$ cat config.mk
export PLATFORM = asap7
export DESIGN_NAME = pipe_ctrl
export DESIGN_NICKNAME = d
export VERILOG_FILES = /design/src/rtl/pipe_ctrl.sv
export SDC_FILE = /design/constraint.sdc
export NUM_CORES = 1
export LEC_CHECK = 0
export ABC_AREA = 0
export BUFFER_PORTS_ARGS = -buffer_cell BUFx2_ASAP7_75t_R
export CORE_ASPECT_RATIO = 1.4
export CORE_UTILIZATION = 45
export CORNER = TC
export CTS_CLUSTER_SIZE = 8
export DETAILED_ROUTE_END_ITERATION = 10
export PLACE_DENSITY = 0.76
export SYNTH_ARGS = -nofsm -noshare
export SYNTH_HDL_FRONTEND = slang
export SYNTH_SLANG_ARGS = --single-unit
$ cat constraint.sdc
# times in ps, capacitances in fF
create_clock -name clk -period 330 [get_ports clk]
set_input_delay 33 -clock clk [delete_from_list [all_inputs] [get_ports clk]]
set_output_delay 33 -clock clk [all_outputs]
set_load 2 [all_outputs]
$ cat src/rtl/pipe_ctrl.sv
// -----------------------------------------------------------------------------
// pipe_ctrl -- hazard / stall / flush controller for a 5-stage pipeline.
//
// Purpose:
//   Generates the PC and pipeline-register write enables and the bubble
//   (flush) controls from a small FSM (BOOT, RUN, MEMWAIT, HALT, ERR) and the
//   hazard inputs from decode, execute, memory and writeback.
//   All control outputs are combinational from the current state and inputs.
//   MEMWAIT runs an 8-bit watchdog. When the watchdog expires, the FSM goes
//   to the terminal ERR state.
//
// Ports:
//   clk          in   1   pipeline clock, rising edge
//   rst          in   1   asynchronous active-low reset
//   id_rs/id_rt  in   4   decode source register numbers
//   id_uses_rs/rt in  1   decode instruction reads rs / rt
//   ex_lw        in   1   execute instruction is a load word
//   ex_rd        in   4   execute destination register
//   ex_br_taken  in   1   execute branch/jump resolved taken
//   mem_busy     in   1   data memory not ready
//   wb_hlt       in   1   halt instruction in writeback
//   pc_we, if_id_we, id_ex_we, ex_mem_we, mem_wb_we  out 1  write enables
//   if_id_flush, id_ex_flush                         out 1  bubble loads
//   halted, err  out  1   status (HALT / ERR state)
//   ctrl_state   out  3   BOOT=0 RUN=1 MEMWAIT=2 HALT=3 ERR=4
//
// Optional feature (macro PIPE_CTRL_PERF_EN):
//   Adds the saturating 16-bit outputs stall_cnt and flush_cnt.
// -----------------------------------------------------------------------------
module pipe_ctrl (
  input  logic       clk,
  input  logic       rst,
  input  logic [3:0] id_rs,
  input  logic [3:0] id_rt,
  input  logic       id_uses_rs,
  input  logic       id_uses_rt,
  input  logic       ex_lw,
  input  logic [3:0] ex_rd,
  input  logic       ex_br_taken,
  input  logic       mem_busy,
  input  logic       wb_hlt,
  output logic       pc_we,
  output logic       if_id_we,
  output logic       id_ex_we,
  output logic       ex_mem_we,
  output logic       mem_wb_we,
  output logic       if_id_flush,
  output logic       id_ex_flush,
  output logic       halted,
  output logic       err,
  output logic [2:0] ctrl_state
`ifdef PIPE_CTRL_PERF_EN
  ,
  output logic [15:0] stall_cnt,
  output logic [15:0] flush_cnt
`endif
);

  typedef enum logic [2:0] {
    ST_BOOT    = 3'd0,
    ST_RUN     = 3'd1,
    ST_MEMWAIT = 3'd2,
    ST_HALT    = 3'd3,
    ST_ERR     = 3'd4
  } state_t;

  state_t     state_r;
  state_t     state_nxt_s;
  logic [7:0] wd_r;
  logic [7:0] wd_nxt_s;
  logic       load_use_s;
  logic       run_rules_s;

  // Load-use hazard: register 0 is hard-wired, so a load into it never stalls.
  assign load_use_s = ex_lw && (ex_rd != 4'd0) &&
                      ((id_uses_rs && (id_rs == ex_rd)) ||
                       (id_uses_rt && (id_rt == ex_rd)));

  // RUN rules also apply in the MEMWAIT cycle where memory becomes ready.
  assign run_rules_s = (state_r == ST_RUN) ||
                       ((state_r == ST_MEMWAIT) && !mem_busy);

  // Next-state, watchdog and write-enable/flush decode.
  always_comb begin
    state_nxt_s = state_r;
    wd_nxt_s    = wd_r;
    pc_we       = 1'b0;
    if_id_we    = 1'b0;
    id_ex_we    = 1'b0;
    ex_mem_we   = 1'b0;
    mem_wb_we   = 1'b0;
    if_id_flush = 1'b0;
    id_ex_flush = 1'b0;
    case (state_r)
      ST_BOOT: begin
        state_nxt_s = ST_RUN;
        wd_nxt_s    = 8'd0;
      end
      ST_RUN, ST_MEMWAIT: begin
        if (!run_rules_s) begin
          // Still waiting on memory: everything frozen, watchdog counting.
          if (wd_r == 8'd255) begin
            state_nxt_s = ST_ERR;
          end else begin
            wd_nxt_s = wd_r + 8'd1;
          end
        end else if (wb_hlt) begin
          state_nxt_s = ST_HALT;
          wd_nxt_s    = 8'd0;
        end else if (mem_busy) begin
          // A taken branch seen here stays in execute (frozen) and is
          // serviced on the first non-busy cycle.
          state_nxt_s = ST_MEMWAIT;
          wd_nxt_s    = 8'd1;
        end else if (ex_br_taken) begin
          state_nxt_s = ST_RUN;
          wd_nxt_s    = 8'd0;
          pc_we       = 1'b1;
          if_id_we    = 1'b1;
          id_ex_we    = 1'b1;
          ex_mem_we   = 1'b1;
          mem_wb_we   = 1'b1;
          if_id_flush = 1'b1;
          id_ex_flush = 1'b1;
        end else if (load_use_s) begin
          // Hold PC and IF/ID, inject a bubble into ID/EX; the load moves on.
          state_nxt_s = ST_RUN;
          wd_nxt_s    = 8'd0;
          id_ex_we    = 1'b1;
          ex_mem_we   = 1'b1;
          mem_wb_we   = 1'b1;
          id_ex_flush = 1'b1;
        end else begin
          state_nxt_s = ST_RUN;
          wd_nxt_s    = 8'd0;
          pc_we       = 1'b1;
          if_id_we    = 1'b1;
          id_ex_we    = 1'b1;
          ex_mem_we   = 1'b1;
          mem_wb_we   = 1'b1;
        end
      end
      ST_HALT: begin
        state_nxt_s = ST_HALT;
      end
      ST_ERR: begin
        state_nxt_s = ST_ERR;
      end
      default: begin
        // Illegal encoding: park in the safe terminal error state.
        state_nxt_s = ST_ERR;
      end
    endcase
  end

  // State and watchdog registers.
  always_ff @(posedge clk or negedge rst) begin
    if (!rst) begin
      state_r <= ST_BOOT;
      wd_r    <= 8'd0;
    end else begin
      state_r <= state_nxt_s;
      wd_r    <= wd_nxt_s;
    end
  end

  assign ctrl_state = state_r;
  assign halted     = (state_r == ST_HALT);
  assign err        = (state_r == ST_ERR);

`ifdef PIPE_CTRL_PERF_EN
  logic [15:0] stall_cnt_r;
  logic [15:0] flush_cnt_r;
  logic        stall_inc_s;
  logic        flush_inc_s;

  assign stall_inc_s = ((state_r == ST_RUN) || (state_r == ST_MEMWAIT)) && !pc_we;
  assign flush_inc_s = run_rules_s && if_id_flush;

  // Saturating performance counters.
  always_ff @(posedge clk or negedge rst) begin
    if (!rst) begin
      stall_cnt_r <= 16'd0;
      flush_cnt_r <= 16'd0;
    end else begin
      if (stall_inc_s && (stall_cnt_r != 16'hFFFF)) begin
        stall_cnt_r <= stall_cnt_r + 16'd1;
      end
      if (flush_inc_s && (flush_cnt_r != 16'hFFFF)) begin
        flush_cnt_r <= flush_cnt_r + 16'd1;
      end
    end
  end

  assign stall_cnt = stall_cnt_r;
  assign flush_cnt = flush_cnt_r;
`endif

endmodule

==> flow_summary_export.csv, run 1 <==
group,metric,value,unit
die,core_area,27.8,µm²
drt,postRouteAntennaNets,0,
drt,vias,1093,
drt,drt-wirelength-per-cell,1.42,µm
drt,first_pass_iters,2,
die,start_util,46.2,%
drt,drcViolationCount,0,
synth,syn_avg_cell_area,0.126,µm²
sta,max_freq,3.39,GHz
place,placed_area,16.8,µm²
sta,setup_viol_count_final,0,
worst_setup_path,worstPathMaxFanout,6,
die,ios,32,
synth,ys_seq_elements,11,
finish,fill_cells,156,
clock_network,clockBufferDepth,2,
sta,rsz0062_at_grt,"false",
worst_setup_path,worstPathArrival,321,ps
run,cap_violations,0,
global_route,grt_pass1_wl,463,µm
global_route,grt_pass1_vias,1106,
run_status,status,"completed",
place,hpwl,228,µm
clock_network,cts_htree_levels,1,
worst_setup_path,critical_path_required,356,ps
sta,setup_tns,0,ps
drt,drt_iter0_markers,6,
synth,synth.area.top_cells,"DFFASRHQNx1, OA21x2, XOR2x2",
clock_network,numCtsBuffers,3,
sta,slew_viol_final,0,
worst_setup_path,end_kind,"flop",
finish,fin_util,61.6,%
sta,hold_viol,0,
clock_network,cts_tree,"built",
synth,async_flop_share,100,%
clock_network,clk_latency,40,ps
sta,finalCritPeriodShare,89.5,%
synth,yosys.cell_count.top_type,"INVx1",
finish,fin_area,17.1,µm²
synth,yosysSeqAreaShare,32.4,%
power,power.leakage,15.1,nW
global_route,grt_util_m3,14.8,%
synth,synth_top_area_cell,"DFFASRHQNx1",
finish,area_delta_synth_final,33.2,%
global_route,grt_max_degree,12,
synth,synth_cell_types,30,
finish,diodes,0,
synth,ys_top_cells_by_count,"INVx1, DFFASRHQNx1, AO21x1, OA21x2, OR4x1",
synth,synth.top_cell.area_share,32.4,%
place,io_buffers,31,
sta,finClkSkew,2.28,ps
synth,ys_warn_count,1,
hold_path,hp-class,"input port to asynchronous set/reset pin",
die,fp.dieW,6.52,µm
clock_network,cts_resized,0,
die,dieArea,54.2,µm²
global_route,use_m4,1.49,%
sta,relSlewSlack,81.1,%
sta,setup_slack,34.8,ps
finish,nNetsFinal,167,
finish,drive_gt1_share,44.5,%
global_route,grt_remaining_overflow,0,
worst_setup_path,start_kind,"flop",
place,pre_cts_ws,38.6,ps
global_route,grt_util_all_layers,6.55,%
power,peakVddDrop,1.83,mV
sta,hold_ws,5.15,ps
worst_setup_path,crit_type,"flop to flop",
drt,vias_per_cell,5.69,
clock_network,clk_pin_slew,20,ps
global_route,grt_busiest_layer,"M3",
global_route,gr-usage-m2,11.9,%
clock_network,root_buffer,"BUFx2",
die,die_h,8.32,µm
sta,fin_crit,295,ps
power,power_density,3940,nW/µm²
drt,drt-total-wl,273,µm
place,gp_congestion,0.485,
die,row_count,23,
sta,worstMarginPinSlew,60.3,ps
clock_network,cts_sinks,11,
synth,synth_ff_type,"DFFASRHQNx1",
synth,synth_area,12.9,µm²
synth,synthCells,102,
through the flow:
step           cells  total power, mW
6_report         192           0.0674
5_1_grt          192           0.0697
4_1_cts          192           0.0679
3_5_place_dp     187           0.0430
3_3_place_gp     187           0.0428
2_1_floorplan    112           0.0367
report_power, final:
group / switching (mW) / internal [mW]
logic: 0.00633 / 0.00698
registers: 0 / 0.0290
clock network: 0.0128 / 0.0123
total: 0.0192 / 0.0483
worst max-delay path: stages (launching register included):
cell         delay (ps)
DFFASRHQNx1          78
OR5x1                61
OR4x1                54
OA21x2               40
OA211x2              39
INVx3                 8
state kept, by name, indices dropped and copies added, names as in the netlist:
register and cells:
ctrl_state 3, wd_r 8
layout by cell type (no fill, tap or decap), types with 5 or more instances in the layout:
master,instances
BUFx2,36
INVx1,12
DFFASRHQNx1,11
TIEHIx1,11
OA21x2,8
AO21x1,8
OR4x1,6
AND3x1,5
XOR2x2,5
OR3x1,5
final cells by class:
type	instances	area, µm²	share of cell area, %
multi-input cells	69	7.42	43.3
well taps	46	1.34	7.83
tie cells	11	0.481	2.81
flip-flops and latches	11	4.17	24.3
inverters	15	0.744	4.34
repair buffers	36	2.68	15.7
clock buffers	4	0.292	1.70
what timing repair did:
item | 4_1_cts | 5_1_grt
hold endpoints to repair | 11 | 0
hold buffers | 1 | 0
setup buffers | 0 | 0
metal layers:
metal	wire [µm]	up-vias	share of wire [%]
M6	0	0	0
M2	92	577	34
M4	23	16	8.4
M3	143	67	52
M7	0	-	0
M1	-	433	-
M5	14	0	5.1
logic make-up after synthesis:
group / after synthesis / synth area share (%)
XOR/XNOR: 6 / 7.48
other: 1 / 0.340
buffers and inverters: 21 / 9.52
flip-flops: 11 / 32.4
AND/OR/NAND/NOR: 31 / 22.2
AO/OA/AOI/OAI: 32 / 28.0
path summary, 6_finish.rpt:
check,startpoint,to,slack (ps),depth (start not counted)
max reg2reg,wd_r[2]$_DFFE_PN0P_,wd_r[2]$_DFFE_PN0P_,35,5
min,rst,wd_r[7]$_DFFE_PN0P_,5,2
min in group clk,mem_busy,wd_r[0]$_DFFE_PN0P_,22,2
max,wd_r[2]$_DFFE_PN0P_,wd_r[2]$_DFFE_PN0P_,35,5
min reg2reg,wd_r[7]$_DFFE_PN0P_,wd_r[7]$_DFFE_PN0P_,65,1
max in group asynchronous,rst,ctrl_state[0]$_DFFE_PN0P_,308,2
Note: power is estimated with default switching activity, not from simulation.
==> run 2: changes to the inputs <==
BUFFER_PORTS_ARGS = -buffer_cell BUFx3_ASAP7_75t_R   (was -buffer_cell BUFx2_ASAP7_75t_R)
==> flow_summary_export.csv, run 2 (synthesis results as in run 1) <==
group,metric,value,unit
worst_setup_path,rrSetupSlack,35,ps
drt,first_pass_iters,2,
drt,postRouteAntennaNets,0,
global_route,grt_max_degree,11,
sta,slew_viol_final,0,
finish,nNetsFinal,169,
drt,drt_iter0_markers,15,
sta,setup_viol_count_final,0,
die,ios,32,
worst_setup_path,reg2reg_to,"wd_r[2]$_DFFE_PN0P_",
drt,drt-wirelength-per-cell,1.43,µm
drt,vias,1098,
sta,hold_viol,0,
drt,drt-total-wl,278,µm
sta,relSlewSlack,80.0,%
finish,max_flop_register,"wd_r",
die,core_area,27.8,µm²
sta,worstMarginPinSlew,64.1,ps
worst_setup_path,worstPathMaxFanout,6,
finish,stdcell_count,194,
drt,route.m3.wl,145,µm
global_route,grt_util_all_layers,6.52,%
run_status,status,"completed",
worst_setup_path,worstReg2RegStart,"wd_r[2]$_DFFE_PN0P_",
sta,finalCritPeriodShare,89.6,%
finish,diodes,0,
worst_setup_path,worstPathArrival,263,ps
clock_network,post-cts-setup-buffer-count,0,
power,peakVddDrop,2.11,mV
clock_network,clockBufferDepth,2,
global_route,grt_pass1_wl,445,µm
global_route,grt_pass1_vias,1046,
clock_network,cts_resized,0,
clock_network,clk_latency,40,ps
finish,fill_cells,166,
die,fp.dieW,6.52,µm
power,power.leakage,16.7,nW
sta,setup_slack,34.4,ps
clock_network,cts_sinks,11,
worst_setup_path,path_cells,"XOR2x2 > AND4x1 > OA21x2 > BUFx3",
drt,drcViolationCount,0,
finish,fin_util,63.7,%
finish,largest_register_ffs,8,
sta,rsz0062_at_grt,"false",
sta,finClkSkew,2.69,ps
clock_network,hold_buffers,3,
sta,setup_tns,0,ps
clock_network,root_buffer,"BUFx2",
run,cap_violations,0,
worst_setup_path,rr_worst_depth,5,
finish,final_cell_mix,"BUFx3, INVx1, DFFASRHQNx1, TIEHIx1",
drt,top_layer,"M5",
die,dieArea,54.2,µm²
place,hpwl,231,µm
finish,layout_commonest_cell,"BUFx3",
power,power_density,3920,nW/µm²
die,start_util,46.2,%
worst_setup_path,critical_path_required,297,ps
finish,drive_gt1_share,45.3,%
place,io_buffers,31,
clock_network,cts_tree,"built",
hold_path,hp-class,"input port to asynchronous set/reset pin",
worst_setup_path,crit_type,"flop to primary output",
sta,max_freq,3.38,GHz
worst_setup_path,critical_path.startpoint,"ctrl_state[0]$_DFFE_PN0P_",
drt,m2_length,95,µm
drt,wl_m4,21,µm
global_route,grt_remaining_overflow,0,
clock_network,cts_htree_levels,1,
worst_setup_path,slowest_delay,83,ps
die,die_h,8.32,µm
worst_setup_path,start_kind,"flop",
place,gp_congestion,0.488,
die,row_count,23,
worst_setup_path,worstSetupEndpoint,"if_id_we",
sta,fin_crit,296,ps
worst_setup_path,end_kind,"primary output",
power,p_total,0.0694,mW
worst_setup_path,critPathSlowestCell,"DFFASRHQNx1",
place,placedCellCount,187,
clock_network,numCtsBuffers,3,
finish,area_delta_synth_final,37.9,%
place,pre_cts_ws,40.6,ps
drt,vias_per_cell,5.66,
clock_network,clk_pin_slew,21,ps
-- run 2: cell count changes in the layout (fill, tap and decap cells not counted), sizes merged --
cell,before,now
BUF,40,42
-- run 2: area by class of cell --
type	count	area (µm²)	share of cell area, %
Multi-Input combinational cell	69	7.42	41.9
Clock buffer	4	0.292	1.64
Inverter	15	0.744	4.19
Timing Repair Buffer	38	3.28	18.5
Sequential cell	11	4.17	23.5
Tap cell	46	1.34	7.57
Tie cell	11	0.481	2.71
-- run 2: how the worst min path moves through the flow --
stage | endpoint | depth (start not counted)
after global placement | wd_r[6]$_DFFE_PN0P_ | 1
after floorplan | ctrl_state[0]$_DFFE_PN0P_ | 0
after global routing | wd_r[7]$_DFFE_PN0P_ | 3
final | wd_r[6]$_DFFE_PN0P_ | 3
after detailed placement | wd_r[6]$_DFFE_PN0P_ | 1
after CTS | wd_r[1]$_DFFE_PN0P_ | 3
-- run 2: stage by stage --
step | area, µm² | hold slack, ps
after floorplan | 13.3 | 11.8
after global placement | 17.2 | 31.8
after detailed placement | 17.2 | 31.9
after CTS | 17.7 | 14.5
after global routing | 17.7 | 14.5
final | 17.7 | 15.0
-- run 2: where the power goes --
part           leakage [nW]  switching, mW  internal (mW)
Combinational          14.4        0.00647        0.00865
Sequential             2.01              0         0.0290
Clock                 0.273         0.0130         0.0123
-- run 2: critical path: cells and delay by family (launching register included) --
family	cells	cell delay, ps
DFF	1	83
and+or+nand+nor	1	46
AOI/OAI and AO/OA	1	30
xor gates and xnor gates	1	43
buffers and inverters	1	19
-- run 2: per-layer routing --
| metal | GRT usage (%) | vias up |
|---|---|---|
| M1 | - | 437 |
| M2 | 12.5 | 586 |
| M3 | 13.8 | 58 |
| M4 | 1.57 | 17 |
| M5 | 3.79 | 0 |
| M6 | 0 | 0 |
| M7 | 0 | - |
==> run 3: changes to the inputs <==
ABC_AREA = 1   (was 0)
CELL_PAD_IN_SITES_DETAIL_PLACEMENT = 0   (was not set)
CELL_PAD_IN_SITES_GLOBAL_PLACEMENT = 1   (was not set)
CORE_UTILIZATION = 39   (was 45)
PLACE_DENSITY = 0.84   (was 0.76)
==> flow_summary_export.csv, run 3 <==
group,metric,value,unit
synth,ys_seq_elements,11,
place,io_buffers,31,
die,start_util,40.9,%
synth,synth_area,13.7,µm²
clock_network,clk_pin_slew,21,ps
sta,relSlewSlack,76.2,%
power,power_density,3480,nW/µm²
worst_setup_path,crit_type,"flop to primary output",
worst_setup_path,start_kind,"flop",
worst_setup_path,critical_path.startpoint,"ctrl_state[2]$_DFFE_PN0P_",
die,dieArea,63.2,µm²
power,peakVddDrop,1.12,mV
sta,finClkSkew,2.49,ps
synth,synth_cell_types,21,
synth,syn_avg_cell_area,0.123,µm²
run_status,status,"completed",
worst_setup_path,slowest_delay,72,ps
synth,synthCells,111,
synth,yosys.cell_count.top_type,"NAND2x1",
sta,rsz0062_at_grt,"false",
drt,postRouteAntennaNets,0,
finish,diodes,0,
synth,synth.area.top_cells,"DFFASRHQNx1, NAND2x1, NOR2x1",
finish,layout_commonest_cell,"BUFx3",
drt,drcViolationCount,0,
synth,synth_ff_type,"DFFASRHQNx1",
sta,finalCritPeriodShare,93.6,%
global_route,grt_max_degree,12,
global_route,grt_pass1_wl,442,µm
sta,fin_crit,309,ps
sta,hold_viol,0,
synth,ys_warn_count,1,
clock_network,cts_htree_levels,1,
drt,first_pass_iters,1,
clock_network,root_buffer,"BUFx2",
worst_setup_path,end_kind,"primary output",
drt,drt-total-wl,257,µm
worst_setup_path,critical_path_required,297,ps
drt,vias,1030,
hold_path,hp-class,"input port to asynchronous set/reset pin",
die,ios,32,
clock_network,cts_tree,"built",
sta,setup_viol_count_final,0,
worst_setup_path,critPathSlowestCell,"DFFASRHQNx1",
synth,yosysSeqAreaShare,30.4,%
finish,nNetsFinal,179,
synth,async_flop_share,100,%
finish,fin_util,56.0,%
clock_network,cts_sinks,11,
synth,synth_top_area_cell,"DFFASRHQNx1",
sta,slew_viol_final,0,
die,fp.dieW,7.01,µm
worst_setup_path,worstPathMaxFanout,5,
global_route,grt_pass1_vias,1023,
worst_setup_path,path_cells,"INVx2 > NOR2x1 > AO21x1 > NAND2x1 > OR3x1 > INVx1 > BUFx3",
worst_setup_path,worstReg2RegStart,"wd_r[0]$_DFFE_PN0P_",
finish,final_cell_mix,"BUFx3, NAND2x1, INVx1, NOR2x1",
sta,max_freq,3.24,GHz
sta,worstMarginPinSlew,76.1,ps
worst_setup_path,worstPathArrival,276,ps
global_route,grt_util_all_layers,5.44,%
finish,area_delta_synth_final,37.1,%
synth,ys_top_cells_by_count,"NAND2x1, INVx1, NOR2x1",
drt,drt_iter0_markers,0,
clock_network,numCtsBuffers,3,
power,power.leakage,16.1,nW
die,core_area,33.5,µm²
drt,drt-wirelength-per-cell,1.24,µm
place,gp_congestion,0.485,
clock_network,cts_resized,0,
die,die_h,9.01,µm
global_route,grt_remaining_overflow,0,
run,cap_violations,0,
drt,vias_per_cell,4.95,
worst_setup_path,cp_top_family,"flip-flops",
synth,synth.top_cell.area_share,30.4,%
die,row_count,25,
worst_setup_path,worstPathBufferInverterCount,3,
finish,largest_register_ffs,8,
clock_network,clockBufferDepth,2,
place,hpwl,217,µm
sta,setup_tns,0,ps
finish,max_flop_register,"wd_r",
finish,drive_gt1_share,41.1,%
clock_network,clk_latency,40,ps
-- run 3: timing repair --
item / in CTS / in global routing
endpoints found under the hold margin: 11 / 0
endpoints found under the setup margin: 3 / 3
setup buffers: 1 / 1
hold buffers: 2 / 0
-- run 3: final timing paths --
path / endpoint / slack [ps] / cells past startpoint
hold / removal: wd_r[7]$_DFFE_PN0P_ / 19 / 3
max in group asynchronous: wd_r[3]$_DFFE_PN0P_ / 293 / 3
setup / recovery: id_ex_we / 21 / 7
setup reg to reg: wd_r[0]$_DFFE_PN0P_ / 69 / 7
hold reg to reg: wd_r[0]$_DFFE_PN0P_ / 71 / 1
min in group clk: ctrl_state[0]$_DFFE_PN0P_ / 30 / 4
-- run 3: kinds of logic (layout without fill, tap and decap cells) --
kind of cell	after synthesis	count (layout)	share of synthesized area (%)
xor+xnor	9	9	10.5
flops	11	11	30.4
simple gates	54	54	39.6
compound gates	14	14	11.0
buf+inv	22	59	8.19
other cells	1	11	0.319
-- run 3: per-stage QoR --
stage | hold slack, ps | setup slack [ps] | area [µm²] | instances | power, mW
after global placement | 31.9 | 51.6 | 18.2 | 200 | 0.0401
after detailed placement | 32.2 | 47.4 | 18.2 | 200 | 0.0402
after CTS | 18.4 | 9.38 | 18.7 | 207 | 0.0662
after floorplan | 11.8 | 44.4 | 14.1 | 121 | 0.0327
final | 18.7 | 21.1 | 18.8 | 208 | 0.0654
after global routing | 17.7 | 8.69 | 18.8 | 208 | 0.0681
-- run 3: routing by layer --
layer	share of wire [%]	track usage, %	wire, µm
M2	33	10.3	84
M3	51	11.6	131
M4	8.6	1.64	22
M5	7.0	3.05	18
M6	0	0	0
M7	0	0	0
-- run 3: worst reg2reg max path, stage by stage (launching register included) --
cell and delay [ps]:
DFFASRHQNx1 81, NOR2x2 28, NAND3x2 18, NOR2x2 23, NAND3x2 17, OAI21x1 41, INVx1 21, OAI21x1 15
-- run 3: where the power goes --
part / internal [mW] / switching, mW
Combinational: 0.00951 / 0.00705
Sequential: 0.0233 / 0
Clock: 0.0123 / 0.0133
-- run 3: area by class of cell --
| type | count | area [µm²] |
|---|---|---|
| Multi-Input combinational cell | 77 | 8.37 |
| Tap cell | 50 | 1.46 |
| Tie cell | 11 | 0.481 |
| Clock buffer | 4 | 0.292 |
| Fill cell | 192 | 14.7 |
| Timing Repair Buffer | 36 | 3.12 |
| Inverter | 19 | 0.904 |
| Sequential cell | 11 | 4.17 |
